<file path="src/rtl/instr_encoder_loader.sv">
// Sequential instruction encoder and program loader.
//
// Accepts symbolic instruction descriptors over a valid/ready handshake,
// packs each into a 32-bit instruction word and writes it to instruction
// memory at consecutive word addresses starting at BASE_ADR.
//
// Optional feature macro: ENC_FP_EN
//   defined   : kind 4 encodes floating-point words
//   undefined : kind 4 is illegal and no FP encoding logic is built
//
// state  | meaning
// -------+----------------------------------------------------------
// IDLE   | no session open; waits for start
// ACCEPT | in_ready high; waits for a descriptor handshake
// WRITE  | latched word driven on the memory port for one cycle
// DONE   | one-cycle done pulse, then back to IDLE
//
// MAX_WORDS must not exceed 511 so the index fits the 9-bit words port.

module instr_encoder_loader #(
   parameter int          MAX_WORDS = 256,
   parameter logic [31:0] BASE_ADR  = 32'h0000_0000
) (
   input  logic        clk,
   input  logic        reset,
   input  logic        start,
   input  logic        in_valid,
   output logic        in_ready,
   input  logic        in_last,
   input  logic [2:0]  kind,
   input  logic [3:0]  cond,
   input  logic [3:0]  op,
   input  logic        s_bit,
   input  logic        i_bit,
   input  logic        u_bit,
   input  logic [3:0]  rn,
   input  logic [3:0]  rd,
   input  logic [3:0]  rs,
   input  logic [3:0]  rm,
   input  logic [23:0] imm,
   output logic        MemWE,
   output logic [31:0] MemAdr,
   output logic [31:0] MemWD,
   output logic        busy,
   output logic        done,
   output logic        err,
   output logic [8:0]  words
);

   localparam logic [8:0] MAX_W = 9'(MAX_WORDS);

   localparam logic [2:0] KIND_DP  = 3'd0;
   localparam logic [2:0] KIND_MEM = 3'd1;
   localparam logic [2:0] KIND_BR  = 3'd2;
   localparam logic [2:0] KIND_MUL = 3'd3;
   localparam logic [2:0] KIND_FP  = 3'd4;

   typedef enum logic [1:0] {
      S_IDLE   = 2'd0,
      S_ACCEPT = 2'd1,
      S_WRITE  = 2'd2,
      S_DONE   = 2'd3
   } state_t;

   state_t      state;
   state_t      state_nx;
   logic [8:0]  idx;
   logic        last_q;
   logic [31:0] enc_word;
   logic        enc_legal;
   logic [11:0] dp_op2;
   logic [11:0] mem_off;
   logic        hs;
   logic        cap_full;

   assign hs       = (state == S_ACCEPT) && in_valid;
   assign cap_full = (idx + 9'd1) >= MAX_W;
   assign words    = idx;

   // operand fields shared by the DP and MEM formats
   always_comb begin
      dp_op2  = i_bit ? {rs, imm[7:0]} : {8'b0, rm};
      mem_off = i_bit ? imm[11:0]      : {8'b0, rm};
   end

   // pack the presented descriptor and flag kinds/subops with no encoding
   always_comb begin
      enc_word  = 32'h0;
      enc_legal = 1'b0;
      case (kind)
         KIND_DP: begin
            enc_legal = 1'b1;
            enc_word  = {cond, 2'b00, i_bit, op, s_bit, rn, rd, dp_op2};
         end
         KIND_MEM: begin
            enc_legal = 1'b1;
            enc_word  = {cond, 2'b01, ~i_bit, 1'b1, u_bit, 1'b0, 1'b0,
                         s_bit, rn, rd, mem_off};
         end
         KIND_BR: begin
            enc_legal = 1'b1;
            enc_word  = {cond, 3'b101, s_bit, imm};
         end
         KIND_MUL: begin
            // only MUL, UMULL and SMULL subops have a defined encoding
            enc_legal = (op == 4'b0000) || (op == 4'b0100) || (op == 4'b0110);
            enc_word  = {cond, 3'b000, op, s_bit, rn, rd, rs, 4'b1001, rm};
         end
         KIND_FP: begin
`ifdef ENC_FP_EN
            enc_legal = 1'b1;
            enc_word  = {cond, 2'b11, 1'b0, op, s_bit, rn, rd, 8'h00, rm};
`else
            enc_legal = 1'b0;
            enc_word  = 32'h0;
`endif
         end
         default: begin
            enc_legal = 1'b0;
            enc_word  = 32'h0;
         end
      endcase
   end

   // session sequencing: next state and state-decoded outputs
   always_comb begin
      state_nx = state;
      in_ready = 1'b0;
      MemWE    = 1'b0;
      busy     = 1'b0;
      done     = 1'b0;
      case (state)
         S_IDLE: begin
            if (start) state_nx = S_ACCEPT;
         end
         S_ACCEPT: begin
            in_ready = 1'b1;
            busy     = 1'b1;
            if (in_valid) begin
               if (enc_legal)    state_nx = S_WRITE;
               else if (in_last) state_nx = S_DONE;
            end
         end
         S_WRITE: begin
            MemWE = 1'b1;
            busy  = 1'b1;
            if (last_q || cap_full) state_nx = S_DONE;
            else                    state_nx = S_ACCEPT;
         end
         S_DONE: begin
            done     = 1'b1;
            state_nx = S_IDLE;
         end
         default: state_nx = S_IDLE;
      endcase
   end

   // state register, word/address latch, index and sticky error
   always_ff @(posedge clk) begin
      if (reset) begin
         state  <= S_IDLE;
         idx    <= 9'd0;
         last_q <= 1'b0;
         err    <= 1'b0;
         MemWD  <= 32'h0;
         MemAdr <= 32'h0;
      end else begin
         state <= state_nx;
         if (state == S_IDLE && start) begin
            idx <= 9'd0;
            err <= 1'b0;
         end
         if (hs) begin
            last_q <= in_last;
            if (enc_legal) begin
               MemWD  <= enc_word;
               MemAdr <= BASE_ADR + {21'b0, idx, 2'b00};
            end else begin
               err <= 1'b1;
            end
         end
         if (state == S_WRITE) idx <= idx + 9'd1;
      end
   end

endmodule

</file>
<file path="config.mk">
export PLATFORM = ihp-sg13g2
export DESIGN_NAME = instr_encoder_loader
export DESIGN_NICKNAME = d
export VERILOG_FILES = /design/src/rtl/instr_encoder_loader.sv
export SDC_FILE = /design/constraint.sdc
export NUM_CORES = 1
export LEC_CHECK = 0
export BUFFER_PORTS_ARGS = -buffer_cell sg13g2_buf_4
export CAP_MARGIN = 20
export CORE_MARGIN = 35
export CORE_UTILIZATION = 30
export DETAILED_ROUTE_END_ITERATION = 7
export GPL_TIMING_DRIVEN = 0
export HOLD_SLACK_MARGIN = 0.06
export PLACE_DENSITY = 0.51
export SYNTH_ARGS = -nofsm -noshare
export SYNTH_HDL_FRONTEND = slang
export SYNTH_SLANG_ARGS = --single-unit
export TNS_END_PERCENT = 50
</file>
<file path="constraint.sdc">
create_clock -name clk -period 1.8 [get_ports clk]
set_input_delay 0.36 -clock clk [delete_from_list [all_inputs] [get_ports clk]]
set_output_delay 0.36 -clock clk [all_outputs]
set_load 0.02 [all_outputs]
</file>
### After elaboration in Yosys (flattened, before gate mapping)

Cells that the tools add are included.

* add/subtract/negate cells: 1
* magnitude comparators: 1
* equal/unequal tests: 11
* mux-type cells: 19
* bitwise gates (word level): 1
* reductions and logical operators: 13

Operator list (number)
* $pmux W32 S4: 1
* $mux W12: 2
* $mux W9: 2
* $mux W2: 5
* $add A9 B1 Y9 const B: 1
* $ge A9 B9 Y1 const B: 1
* $eq A4 B3 Y1 const B: 2
* $pmux W2 S4: 1
* $mux W1: 7
* $eq A3 B2 Y1 const B: 2
* $eq A2 B2 Y1 const B: 2
* $logic_not A4 Y1: 1
* $ne A2 B2 Y1 const B: 2
* $eq A3 B1 Y1 const B: 1
* $logic_not A3 Y1: 1
* $logic_or A1 B1 Y1: 3
* $ne A3 B3 Y1 const B: 1
* $reduce_and A3 Y1: 1
* $reduce_or A3 Y1: 1
* $eq A2 B1 Y1 const B: 1
* $logic_and A1 B1 Y1: 2
* $logic_not A2 Y1: 1
* $pmux W1 S2: 1
* $reduce_and A2 Y1: 1
* 3 further kinds: 3

* flip-flop bits (word level): 54
* input bits: 59
* output and inout port bits: 78
* logic and storage cells: 52

### Logic depth before layout (Yosys ltp)

Gate-level depths: netlist of run 1.

* depth in word-level cells: 7
* mapped depth: 7
* gate-level depth less buffers: 5

### Least setup slack after synthesis of run 1

No wires, ideal clock.

* path type: input to register
* start: input kind[1]
* end: register MemWD[14]
* library setup time: 0.127 ns
* arrival: 0.973 ns
* required time: 1.673 ns
* slack: 0.699 ns
* cell stages on the path: 6
* buffers on the path: 2
* path through: buf_2 -> nand2b_2 -> buf_2 -> mux2_1 -> nand4_1 -> o21ai_1

* longest elaborated chain between the ends: 4
* elaborated cells on any way between the ends: 8
* those cells by class: eq/ne: 3; mux: 2; reduce/logical: 3

Ends and longest elaborated chain
* start: declaration: line 30 `input logic [2:0] kind,`
* $eq A3 B2 Y1 (tied with other cells): line 90 `case (kind)`
* $reduce_or A3 Y1 (no line)
* $pmux W1 S2: line 90
* $reduce_and A2 Y1 (no line)
* end signal: assignment: line 176 `MemWD <= enc_word;`
* end: declaration: line 43 `output logic [31:0] MemWD,`

Parallel ways exist; a longest one is shown, timed or not.
A chain may end at the register's enable or synchronous reset.

### Final worst setup path of run 1

* start: register state[1]
* end: output busy

* longest elaborated chain between the ends: 3
* elaborated cells on any way between the ends: 4
* those cells by class: eq/ne: 2; mux: 1; reduce/logical: 1

Ends and longest elaborated chain
* start: declaration: line 65 `state_t state;`
* start signal: assignment: line 168 `state <= state_nx;`
* $eq A2 B1 Y1 or $eq A2 B2 Y1 (tied branches): line 132 `case (state)`
* $reduce_or A2 Y1 (no line) *
* $mux W1 *: line 132
* end: declaration: line 44 `output logic busy,`

Mark *: on every way between the ends. The rest lies on a longest branch, timed or not.

==> results.yml, run 1 <==
run_status:
  run_status: "complete, no violations"
detailed_routing:
  wl_metal4_um: 109
  postRouteAntennaNets: 0
  drtPass1Iterations: 4
  wire_length_the_detailed_router_placed_on_metal2_um: 9930
  wire_length_per_cell_after_detailed_routing_um: 32.25
  wl_um: 18740
  viasPerCell: 5.299
  route.vias.total: 3079
  detailedRoute.firstIterationViolations: 107
  routed-wl-metal3_um: 8701
  drc: 0
sta:
  final.min_clock_period_ns: 1.568
  finalSetupViolCount: 0
  timing.setup.tns_ns: 0
  maxSlewHeadroom: 0.8997
  fin_crit_sh: 0.8709
  hold_violations: 0
  tightestPinTransition_ns: 0.2516
  slew_viol_final: 0
  drv_fanout: 0
  setup_repair_after_global_routing_missed_its_margin: "no"
  timing.fmax_mhz: 637.9
  fin_worst_skew_ns: 0.006089
placed_design:
  hpwlAfterDp_um: 15930
  placedInstanceArea_um2: 7945
  port-buffer-count: 110
  globalplace.congestion: 0.5528
clock_tree:
  cts.repair_timing.setup_buffer_count: 0
  tritoncts_clock_tree: "built"
  htree_num_levels: 3
  cts.hold.buffers_added: 0
  clk_path_buf_depth: 2
  clkLatencyLatePin_ns: 0.24
  cts_root_buffer: "sg13g2_buf_4"
  count_of_cells_resized_by_post_cts_repair: 0
  cts_inserted_buffers: 9
  clock-sinks: 54
  cts.reportedPaths.clkPinSlew_ns: 0.05
global_route:
  grt_start_max_net_pins: 9
  global_route_total_usage_across_every_layer: 0.05838
  grt_pass1_vias: 3336
  grt_pass1_wl_um: 26560
  grt_overflow_total: 0
  grt_antenna_before_repair: 0
floorplanning:
  floorplan.rows: 35
  die_w_um: 206.6
  floorplan.initialDensity: 0.3106
  pin_count: 137
  chipHeight_um: 206.6
  floorplan.tapcells: 0
  die-area_um2: 42700
  core_area_um2: 18040
final_layout:
  area_of_all_placed_cells_without_fillers_um2: 8087
  layout_commonest_cell: "sg13g2_buf_4"
  layout_overhead_on_the_synthesized_area_pct: 44.38
  antenna-diode-count: 0
  layout.cells.most_common_list: "119 x sg13g2_buf_4, 63 x sg13g2_buf_1, 54 x sg13g2_dfrbpq_1, 54 x sg13g2_tiehi, 54 x sg13g2_a21oi_1"
  post_route_cells_drive_above_1_share: 0.2410
  design.final.nets: 640
logic_synthesis:
  syn-cell-area_um2: 5601
  synthesis.area_per_instance_um2: 15.69
  yosys_warn_count: 1
  number_of_different_library_cells_in_the_post_synthesis_netlist: 32
  synth_seq_area_share: 0.4723
  post_synth_inst_count: 357
  synth_seq_cells: 54
setup_path:
  critical_path.max_fanout: 8
  setup.worst_path.start_class: "register"
  critPathRequiredTime_ns: 1.44
  path_delay_family: "simple AND/OR/NAND/NOR gates"
  slowest_stage: "sg13g2_nand2b_1"
  worst_path_cell_chain: "nand2b_1 > inv_2 > buf_1 > or2_1 > buf_4"
  cp-end-kind: "output pin"
  worst_path_largest_cell_delay_ns: 0.26
  category_of_the_critical_setup_timing_path: "register to output pin"
  worst_ep_arrival_ns: 1.21
  worst-path-buf-inv: 3
pwr:
  power_leakage_uw: 0.6622
  power-per-cell-area_nw_per_um2: 302.7
  peakVddDrop_mv: 3.590
min_path:
  hold_path.class: "input pin to register"
flow_run:
  max_cap_violations: 0
-- synth_stat cells (all sizes together) --
| master | instances | area share |
|---|---|---|
| a21o | 1 | 0.0023 |
| a21oi | 55 | 0.090 |
| a221oi | 13 | 0.034 |
| a22oi | 1 | 0.0019 |
| and2 | 3 | 0.0049 |
| and3 | 2 | 0.0045 |
| and4 | 1 | 0.0026 |
| buf | 51 | 0.071 |
| dfrbpq | 54 | 0.47 |
| inv | 14 | 0.014 |
| mux2 | 23 | 0.075 |
| nand2 | 22 | 0.029 |
| nand2b | 9 | 0.016 |
| nand3 | 19 | 0.031 |
| nand3b | 6 | 0.014 |
| nand4 | 14 | 0.027 |
| nor2 | 12 | 0.016 |
| nor2b | 5 | 0.0081 |
| nor3 | 3 | 0.0049 |
| o21ai | 41 | 0.066 |
| or2 | 2 | 0.0032 |
| or4 | 1 | 0.0026 |
| tiehi | 1 | 0.0013 |
| tielo | 1 | 0.0013 |
| xnor2 | 2 | 0.0052 |
| xor2 | 1 | 0.0026 |
-- flip-flops by register name, indices dropped and copies added, names as in the netlist --
register  flops
last_q        1
state         2
MemAdr        9
words         9
err           1
MemWD        32
-- area by class of cell --
type / instances / area, um2
buffer: 51 / 399.2
tie: 77 / 558.8
clock buffer: 9 / 130.6
clock inverter: 2 / 10.89
sequential: 54 / 2645
inverter: 14 / 78.02
fill: 1134 / 9948
multi-input combinational: 236 / 2464
timing repair buffer: 138 / 1800
-- cells by family (layout without fill, tap and decap cells) --
kind of cell	after synthesis	in the layout	share of synthesized area
AO/OA/AOI/OAI	111	111	0.1944
AND/OR/NAND/NOR	99	99	0.1633
buffers and inverters	65	214	0.08520
flip-flops	54	54	0.4723
multiplexers	23	23	0.07451
XOR/XNOR	3	3	0.007775
other	2	77	0.002592
-- where the power goes --
group          internal, uW  switching (uW)  total (uW)
logic                   153             179         332
registers              1640            8.54        1650
clock network           188             278         466
-- worst paths after layout --
check                start        end  slack (ns)  depth (start not counted)
setup / recovery  state[1]       busy        0.23                          5
hold reg to reg   MemWD[7]   MemWD[7]        0.30                          2
hold / removal     in_last     last_q        0.29                          3
setup reg to reg  state[1]  MemWD[24]        0.44                          6
-- worst reg2reg max path, stage by stage (launching register included) --
cell	delay, ns
sg13g2_dfrbpq_1	0.23
sg13g2_nand3b_1	0.21
sg13g2_nor2_2	0.21
sg13g2_buf_2	0.14
sg13g2_buf_1	0.20
sg13g2_nand4_1	0.16
sg13g2_a21oi_1	0.09
-- per-stage QoR --
stage | util | cells | worst slack, ns | power (uW) | hold slack (ns)
2_1_floorplan | - | 432 | 0.6995 | 1845 | 0.2785
3_3_place_gp | 0.4293 | 542 | 0.4133 | 1984 | 0.2863
3_5_place_dp | 0.4405 | 570 | 0.1977 | 2000 | 0.2884
4_1_cts | 0.4484 | 581 | 0.1957 | 2461 | 0.2765
5_1_grt | 0.4484 | 581 | 0.07331 | 2534 | 0.2607
6_report | 0.4484 | 581 | 0.2325 | 2448 | 0.2923
-- routing by layer --
layer | vias to the layer above | track usage | share of wire
Metal1 | 1661 | - | -
Metal4 | 0 | 0 | 0.0058
Metal5 | - | 0 | 0
Metal3 | 12 | 0.09776 | 0.46
Metal2 | 1406 | 0.1399 | 0.53
Note: power is estimated with default switching activity, not from simulation.
==> inputs of run 2 (changes only) <==
--- a/config.mk
+++ b/config.mk
@@ -9,9 +9,11 @@
 export CAP_MARGIN = 20
 export CORE_MARGIN = 35
 export CORE_UTILIZATION = 30
+export CTS_CLUSTER_SIZE = 5
 export DETAILED_ROUTE_END_ITERATION = 7
 export GPL_TIMING_DRIVEN = 0
 export HOLD_SLACK_MARGIN = 0.06
+export MAX_ROUTING_LAYER = Metal4
 export PLACE_DENSITY = 0.51
 export SYNTH_ARGS = -nofsm -noshare
 export SYNTH_HDL_FRONTEND = slang
==> results.yml, run 2 (synthesis results as in run 1) <==
sta:
  worst_hold_slack_ns: 0.2897
  finalSetupViolCount: 0
  hold_violations: 0
  drv_fanout: 0
  setup_repair_after_global_routing_missed_its_margin: "no"
  tightestPinTransition_ns: 0.2585
  timing.setup.tns_ns: 0
  worst_slack_ns: 0.2208
  maxSlewHeadroom: 0.8969
  slew_viol_final: 0
  fin_crit_sh: 0.8773
  timing.fmax_mhz: 633.2
  final.min_clock_period_ns: 1.579
  fin_worst_skew_ns: 0.006422
pwr:
  share_clk_of_total_power: 0.190
  power_frac_seq: 0.675
  power_leakage_uw: 0.6622
  power.share.combinational: 0.135
  p_int_uw: 1982
  power_switching_share: 0.1892
  power.switching_uw: 462.7
  power-per-cell-area_nw_per_um2: 302.4
  peakVddDrop_mv: 3.585
setup_path:
  path_delay_family: "simple AND/OR/NAND/NOR gates"
  critPathRequiredTime_ns: 1.44
  category_of_the_critical_setup_timing_path: "register to output pin"
  critical_path.max_fanout: 8
  slowest_stage: "sg13g2_nand2b_1"
  worst_ep_arrival_ns: 1.22
  setup.worst_path.start_class: "register"
  worst_path_largest_cell_delay_ns: 0.26
  worst_path_cell_chain: "nand2b_1 > inv_2 > buf_1 > or2_1 > buf_4"
  worst-path-buf-inv: 3
  cp-end-kind: "output pin"
floorplanning:
  pin_count: 137
  floorplan.tapcells: 0
  floorplan.initialDensity: 0.3106
  core_area_um2: 18040
  chipHeight_um: 206.6
  floorplan.rows: 35
  die_w_um: 206.6
  die-area_um2: 42700
run_status:
  run_status: "complete, no violations"
placed_design:
  globalplace.congestion: 0.6897
  dp_cells: 570
  pre_cts_ws_ns: 0.1977
  port-buffer-count: 110
  hpwlAfterDp_um: 15930
detailed_routing:
  drc: 0
  wl_um: 18790
  routed-wl-metal3_um: 8768
  wire_length_per_cell_after_detailed_routing_um: 32.34
  wl_metal4_um: 134
  route.vias.total: 3089
  wire_length_the_detailed_router_placed_on_metal2_um: 9885
  detailedRoute.firstIterationViolations: 107
  postRouteAntennaNets: 0
  drtPass1Iterations: 4
  viasPerCell: 5.317
  routed.top_layer: "Metal4"
final_layout:
  layout_commonest_cell: "sg13g2_buf_4"
  antenna-diode-count: 0
  design.final.nets: 640
  post_route_cells_drive_above_1_share: 0.2410
  fillers: 1134
  layout.cells.most_common_list: "119 x sg13g2_buf_4, 63 x sg13g2_buf_1, 54 x sg13g2_dfrbpq_1, 54 x sg13g2_tiehi, 54 x sg13g2_a21oi_1"
  largest-register: "MemWD"
  fin_util: 0.4484
  max_reg_flops: 32
  layout_overhead_on_the_synthesized_area_pct: 44.38
  final_cell_count_no_fill: 581
clock_tree:
  tritoncts_clock_tree: "built"
  clock-sinks: 54
  cts.repair_timing.setup_buffer_count: 0
  cts_inserted_buffers: 9
  cts.hold.buffers_added: 0
  count_of_cells_resized_by_post_cts_repair: 0
  htree_num_levels: 3
  clk_path_buf_depth: 2
  cts_root_buffer: "sg13g2_buf_4"
  cts.reportedPaths.clkPinSlew_ns: 0.05
  clkLatencyLatePin_ns: 0.25
global_route:
  global_route_total_usage_across_every_layer: 0.08077
  grt_pass1_vias: 3358
  grt_start_max_net_pins: 9
  grt_overflow_total: 0
  grt_antenna_before_repair: 0
  grt_pass1_wl_um: 26630
flow_run:
  max_cap_violations: 0
min_path:
  hold_path.class: "input pin to register"
==> run 2: cell counts in the layout (fill, tap and decap cells not counted) <==
Identical to the previous run, type by type.
==> run 2: cell type report <==
type / instances / area, um2 / area share
buffer: 51 / 399.2 / 0.04936
clock buffer: 9 / 130.6 / 0.01615
sequential: 54 / 2645 / 0.3271
multi-input combinational: 236 / 2464 / 0.3047
tie: 77 / 558.8 / 0.06910
inverter: 14 / 78.02 / 0.009648
clock inverter: 2 / 10.89 / 0.001346
timing repair buffer: 138 / 1800 / 0.2226
==> run 2: worst min-delay path, delay by kind of cell <==
kind / cells / cell delay (ns)
AND/OR/NAND/NOR: 1 / 0.03
AO/OA/AOI/OAI: 1 / 0.05
buffers and inverters: 1 / 0.06
==> run 2: power groups by stage <==
| stage | registers (uW) | logic (uW) | clock network (uW) |
|---|---|---|---|
| after floorplan | 1680 | 163 | 0 |
| after global placement | 1670 | 310 | 0 |
| after detailed placement | 1670 | 325 | 0 |
| after CTS | 1650 | 326 | 486 |
| after global routing | 1650 | 364 | 523 |
| final | 1650 | 331 | 465 |
==> run 2: path summary, 6_finish.rpt <==
check           start   endpoint  slack [ns]  depth (start not counted)
max          state[1]       busy        0.22                          5
min           in_last     last_q        0.29                          3
max reg2reg  state[1]  MemWD[24]        0.45                          6
min reg2reg  MemWD[7]   MemWD[7]        0.30                          2
==> run 2: through the flow <==
stage / cell area (um2) / power (uW)
2_1_floorplan: 6145 / 1845
3_3_place_gp: 7742 / 1984
3_5_place_dp: 7945 / 2000
4_1_cts: 8087 / 2461
5_1_grt: 8087 / 2535
6_report: 8087 / 2445
==> run 2: routing by layer <==
| layer | track usage | up-vias |
|---|---|---|
| Metal1 | - | 1662 |
| Metal2 | 0.1402 | 1417 |
| Metal3 | 0.09760 | 10 |
| Metal4 | 0 | 0 |
| Metal5 | - | - |
==> inputs of run 3 (changes only) <==
--- a/config.mk
+++ b/config.mk
@@ -14,7 +14,8 @@
 export GPL_TIMING_DRIVEN = 0
 export HOLD_SLACK_MARGIN = 0.06
 export MAX_ROUTING_LAYER = Metal4
-export PLACE_DENSITY = 0.51
+export PLACE_DENSITY = 0.53
+export SLEW_MARGIN = 20
 export SYNTH_ARGS = -nofsm -noshare
 export SYNTH_HDL_FRONTEND = slang
 export SYNTH_SLANG_ARGS = --single-unit
==> constraint.sdc (replaced) <==
create_clock -name clk -period 1.3 [get_ports clk]
set_input_delay 0.26 -clock clk [delete_from_list [all_inputs] [get_ports clk]]
set_output_delay 0.26 -clock clk [all_outputs]
set_load 0.02 [all_outputs]
==> results.yml, run 3 (synthesis results as in run 1) <==
min_path:
  hold_path.class: "input pin to register"
sta:
  tightestPinTransition_ns: 0.2488
  final.min_clock_period_ns: 1.278
  finalSetupViolCount: 0
  timing.fmax_mhz: 782.6
  drv_fanout: 0
  setup_repair_after_global_routing_missed_its_margin: "yes"
  fin_crit_sh: 0.9829
  timing.setup.tns_ns: 0
  maxSlewHeadroom: 0.9008
  hold_violations: 0
  fin_worst_skew_ns: 0.006687
  slew_viol_final: 0
final_layout:
  max_reg_flops: 32
  largest-register: "MemWD"
  layout_commonest_cell: "sg13g2_buf_4"
  fin_util: 0.4571
  layout_overhead_on_the_synthesized_area_pct: 47.20
  antenna-diode-count: 0
  layout.cells.most_common_list: "120 x sg13g2_buf_4, 68 x sg13g2_buf_1, 54 x sg13g2_tiehi, 53 x sg13g2_a21oi_1, 52 x sg13g2_dfrbpq_1"
  post_route_cells_drive_above_1_share: 0.2613
  design.final.nets: 656
setup_path:
  critical_path.max_fanout: 5
  slowest_stage: "sg13g2_dfrbpq_2"
  category_of_the_critical_setup_timing_path: "register to register"
  worst-path-buf-inv: 10
  timing.critical_path.mode_cell: "sg13g2_buf_1"
  cp-end-kind: "register"
  path_delay_family: "buffers and inverters"
  setup.worst_path.start_class: "register"
  regToRegSetupSlack_ns: 0.02
  worst_path_cell_chain: "nand3b_1 > buf_1 > buf_1 > buf_1 > buf_1 > buf_1 > buf_1 > buf_1 > buf_1 > buf_1 > buf_1 > nand2_2 > a21oi_2"
  worst_path_largest_cell_delay_ns: 0.21
  worst_ep_arrival_ns: 1.40
  critPathRequiredTime_ns: 1.43
global_route:
  grt_start_max_net_pins: 9
  grt_pass1_vias: 3430
  grt_overflow_total: 0
  global_route_total_usage_across_every_layer: 0.07879
  grt_pass1_wl_um: 26300
  grt_antenna_before_repair: 0
detailed_routing:
  viasPerCell: 5.358
  postRouteAntennaNets: 0
  drc: 0
  wl_um: 18560
  detailedRoute.firstIterationViolations: 102
  route.vias.total: 3199
  drtPass1Iterations: 4
  wire_length_per_cell_after_detailed_routing_um: 31.08
clock_tree:
  clk_path_buf_depth: 2
  cts.reportedPaths.clkPinSlew_ns: 0.05
  clock-sinks: 54
  htree_num_levels: 3
  tritoncts_clock_tree: "built"
  cts_root_buffer: "sg13g2_buf_4"
  clkLatencyLatePin_ns: 0.24
  cts.hold.buffers_added: 0
  cts_inserted_buffers: 9
floorplanning:
  floorplan.initialDensity: 0.3106
  pin_count: 137
  die-area_um2: 42700
  floorplan.rows: 35
  chipHeight_um: 206.6
  die_w_um: 206.6
  core_area_um2: 18040
  floorplan.tapcells: 0
placed_design:
  port-buffer-count: 110
  globalplace.congestion: 0.6961
  hpwlAfterDp_um: 15570
flow_run:
  max_cap_violations: 0
pwr:
  power-per-cell-area_nw_per_um2: 411.5
  peakVddDrop_mv: 3.853
  power_leakage_uw: 0.6587
  p_total_uw: 3393
run_status:
  run_status: "complete, no violations"
[run 3: changes by cell type in the layout (fill, tap and decap cells not counted), sizes merged]
cell / before / now
buf: 198 / 214
[run 3: worst register-to-register path: cells and delay by family (launching register included)]
family          cells  stage delay, ns
simple gates        2            0.21
buf+inv            10            0.70
compound gates      1            0.04
flops               1            0.21
[run 3: path summary, 6_finish.rpt]
path,from,depth (start not counted),end
max,state[1],13,last_q
min,cond[0],3,MemWD[28]
max reg2reg,state[1],13,last_q
min reg2reg,MemWD[14],2,MemWD[14]
[run 3: per-stage QoR]
step                      hold slack (ns)  area, um2  instances  setup slack [ns]
after floorplan                    0.2785       6145        432            0.2995
after global placement             0.2859       7742        542           0.04061
after detailed placement           0.2916       7945        570           -0.1652
after CTS                          0.1732       8112        584          0.005346
after global routing               0.1734       8245        597          -0.07834
final                              0.1959       8245        597           0.02219
[run 3: power by group]
part | internal, uW | total (uW) | switching [uW]
Combinational | 221 | 472 | 251
Clock | 261 | 636 | 374
Sequential | 2270 | 2290 | 11.8
Total | 2760 | 3390 | 637
[run 3: area by class of cell]
class                      instances  area (um2)
inverter                          14       78.02
buffer                            51       399.2
multi-input combinational        236        2477
clock buffer                       9       130.6
sequential                        54        2649
fill                            1110        9791
timing repair buffer             154        1941
clock inverter                     2       10.89
tie                               77       558.8
[run 3: what timing repair did]
item | in CTS | in global routing
setup endpoints to repair | 10 | 38
setup buffers | 3 | 13
pin swaps | 1 | 3
gates resized for setup | 1 | 14
[run 3: routing by layer]
layer | part of all wire | routed length [um] | global-route usage | vias to the layer above
Metal3 | 0.46 | 8523 | 0.09443 | 42
Metal1 | - | - | - | 1692
Metal5 | 0 | 0 | - | -
Metal2 | 0.53 | 9770 | 0.1378 | 1465
Metal4 | 0.014 | 263 | 0 | 0
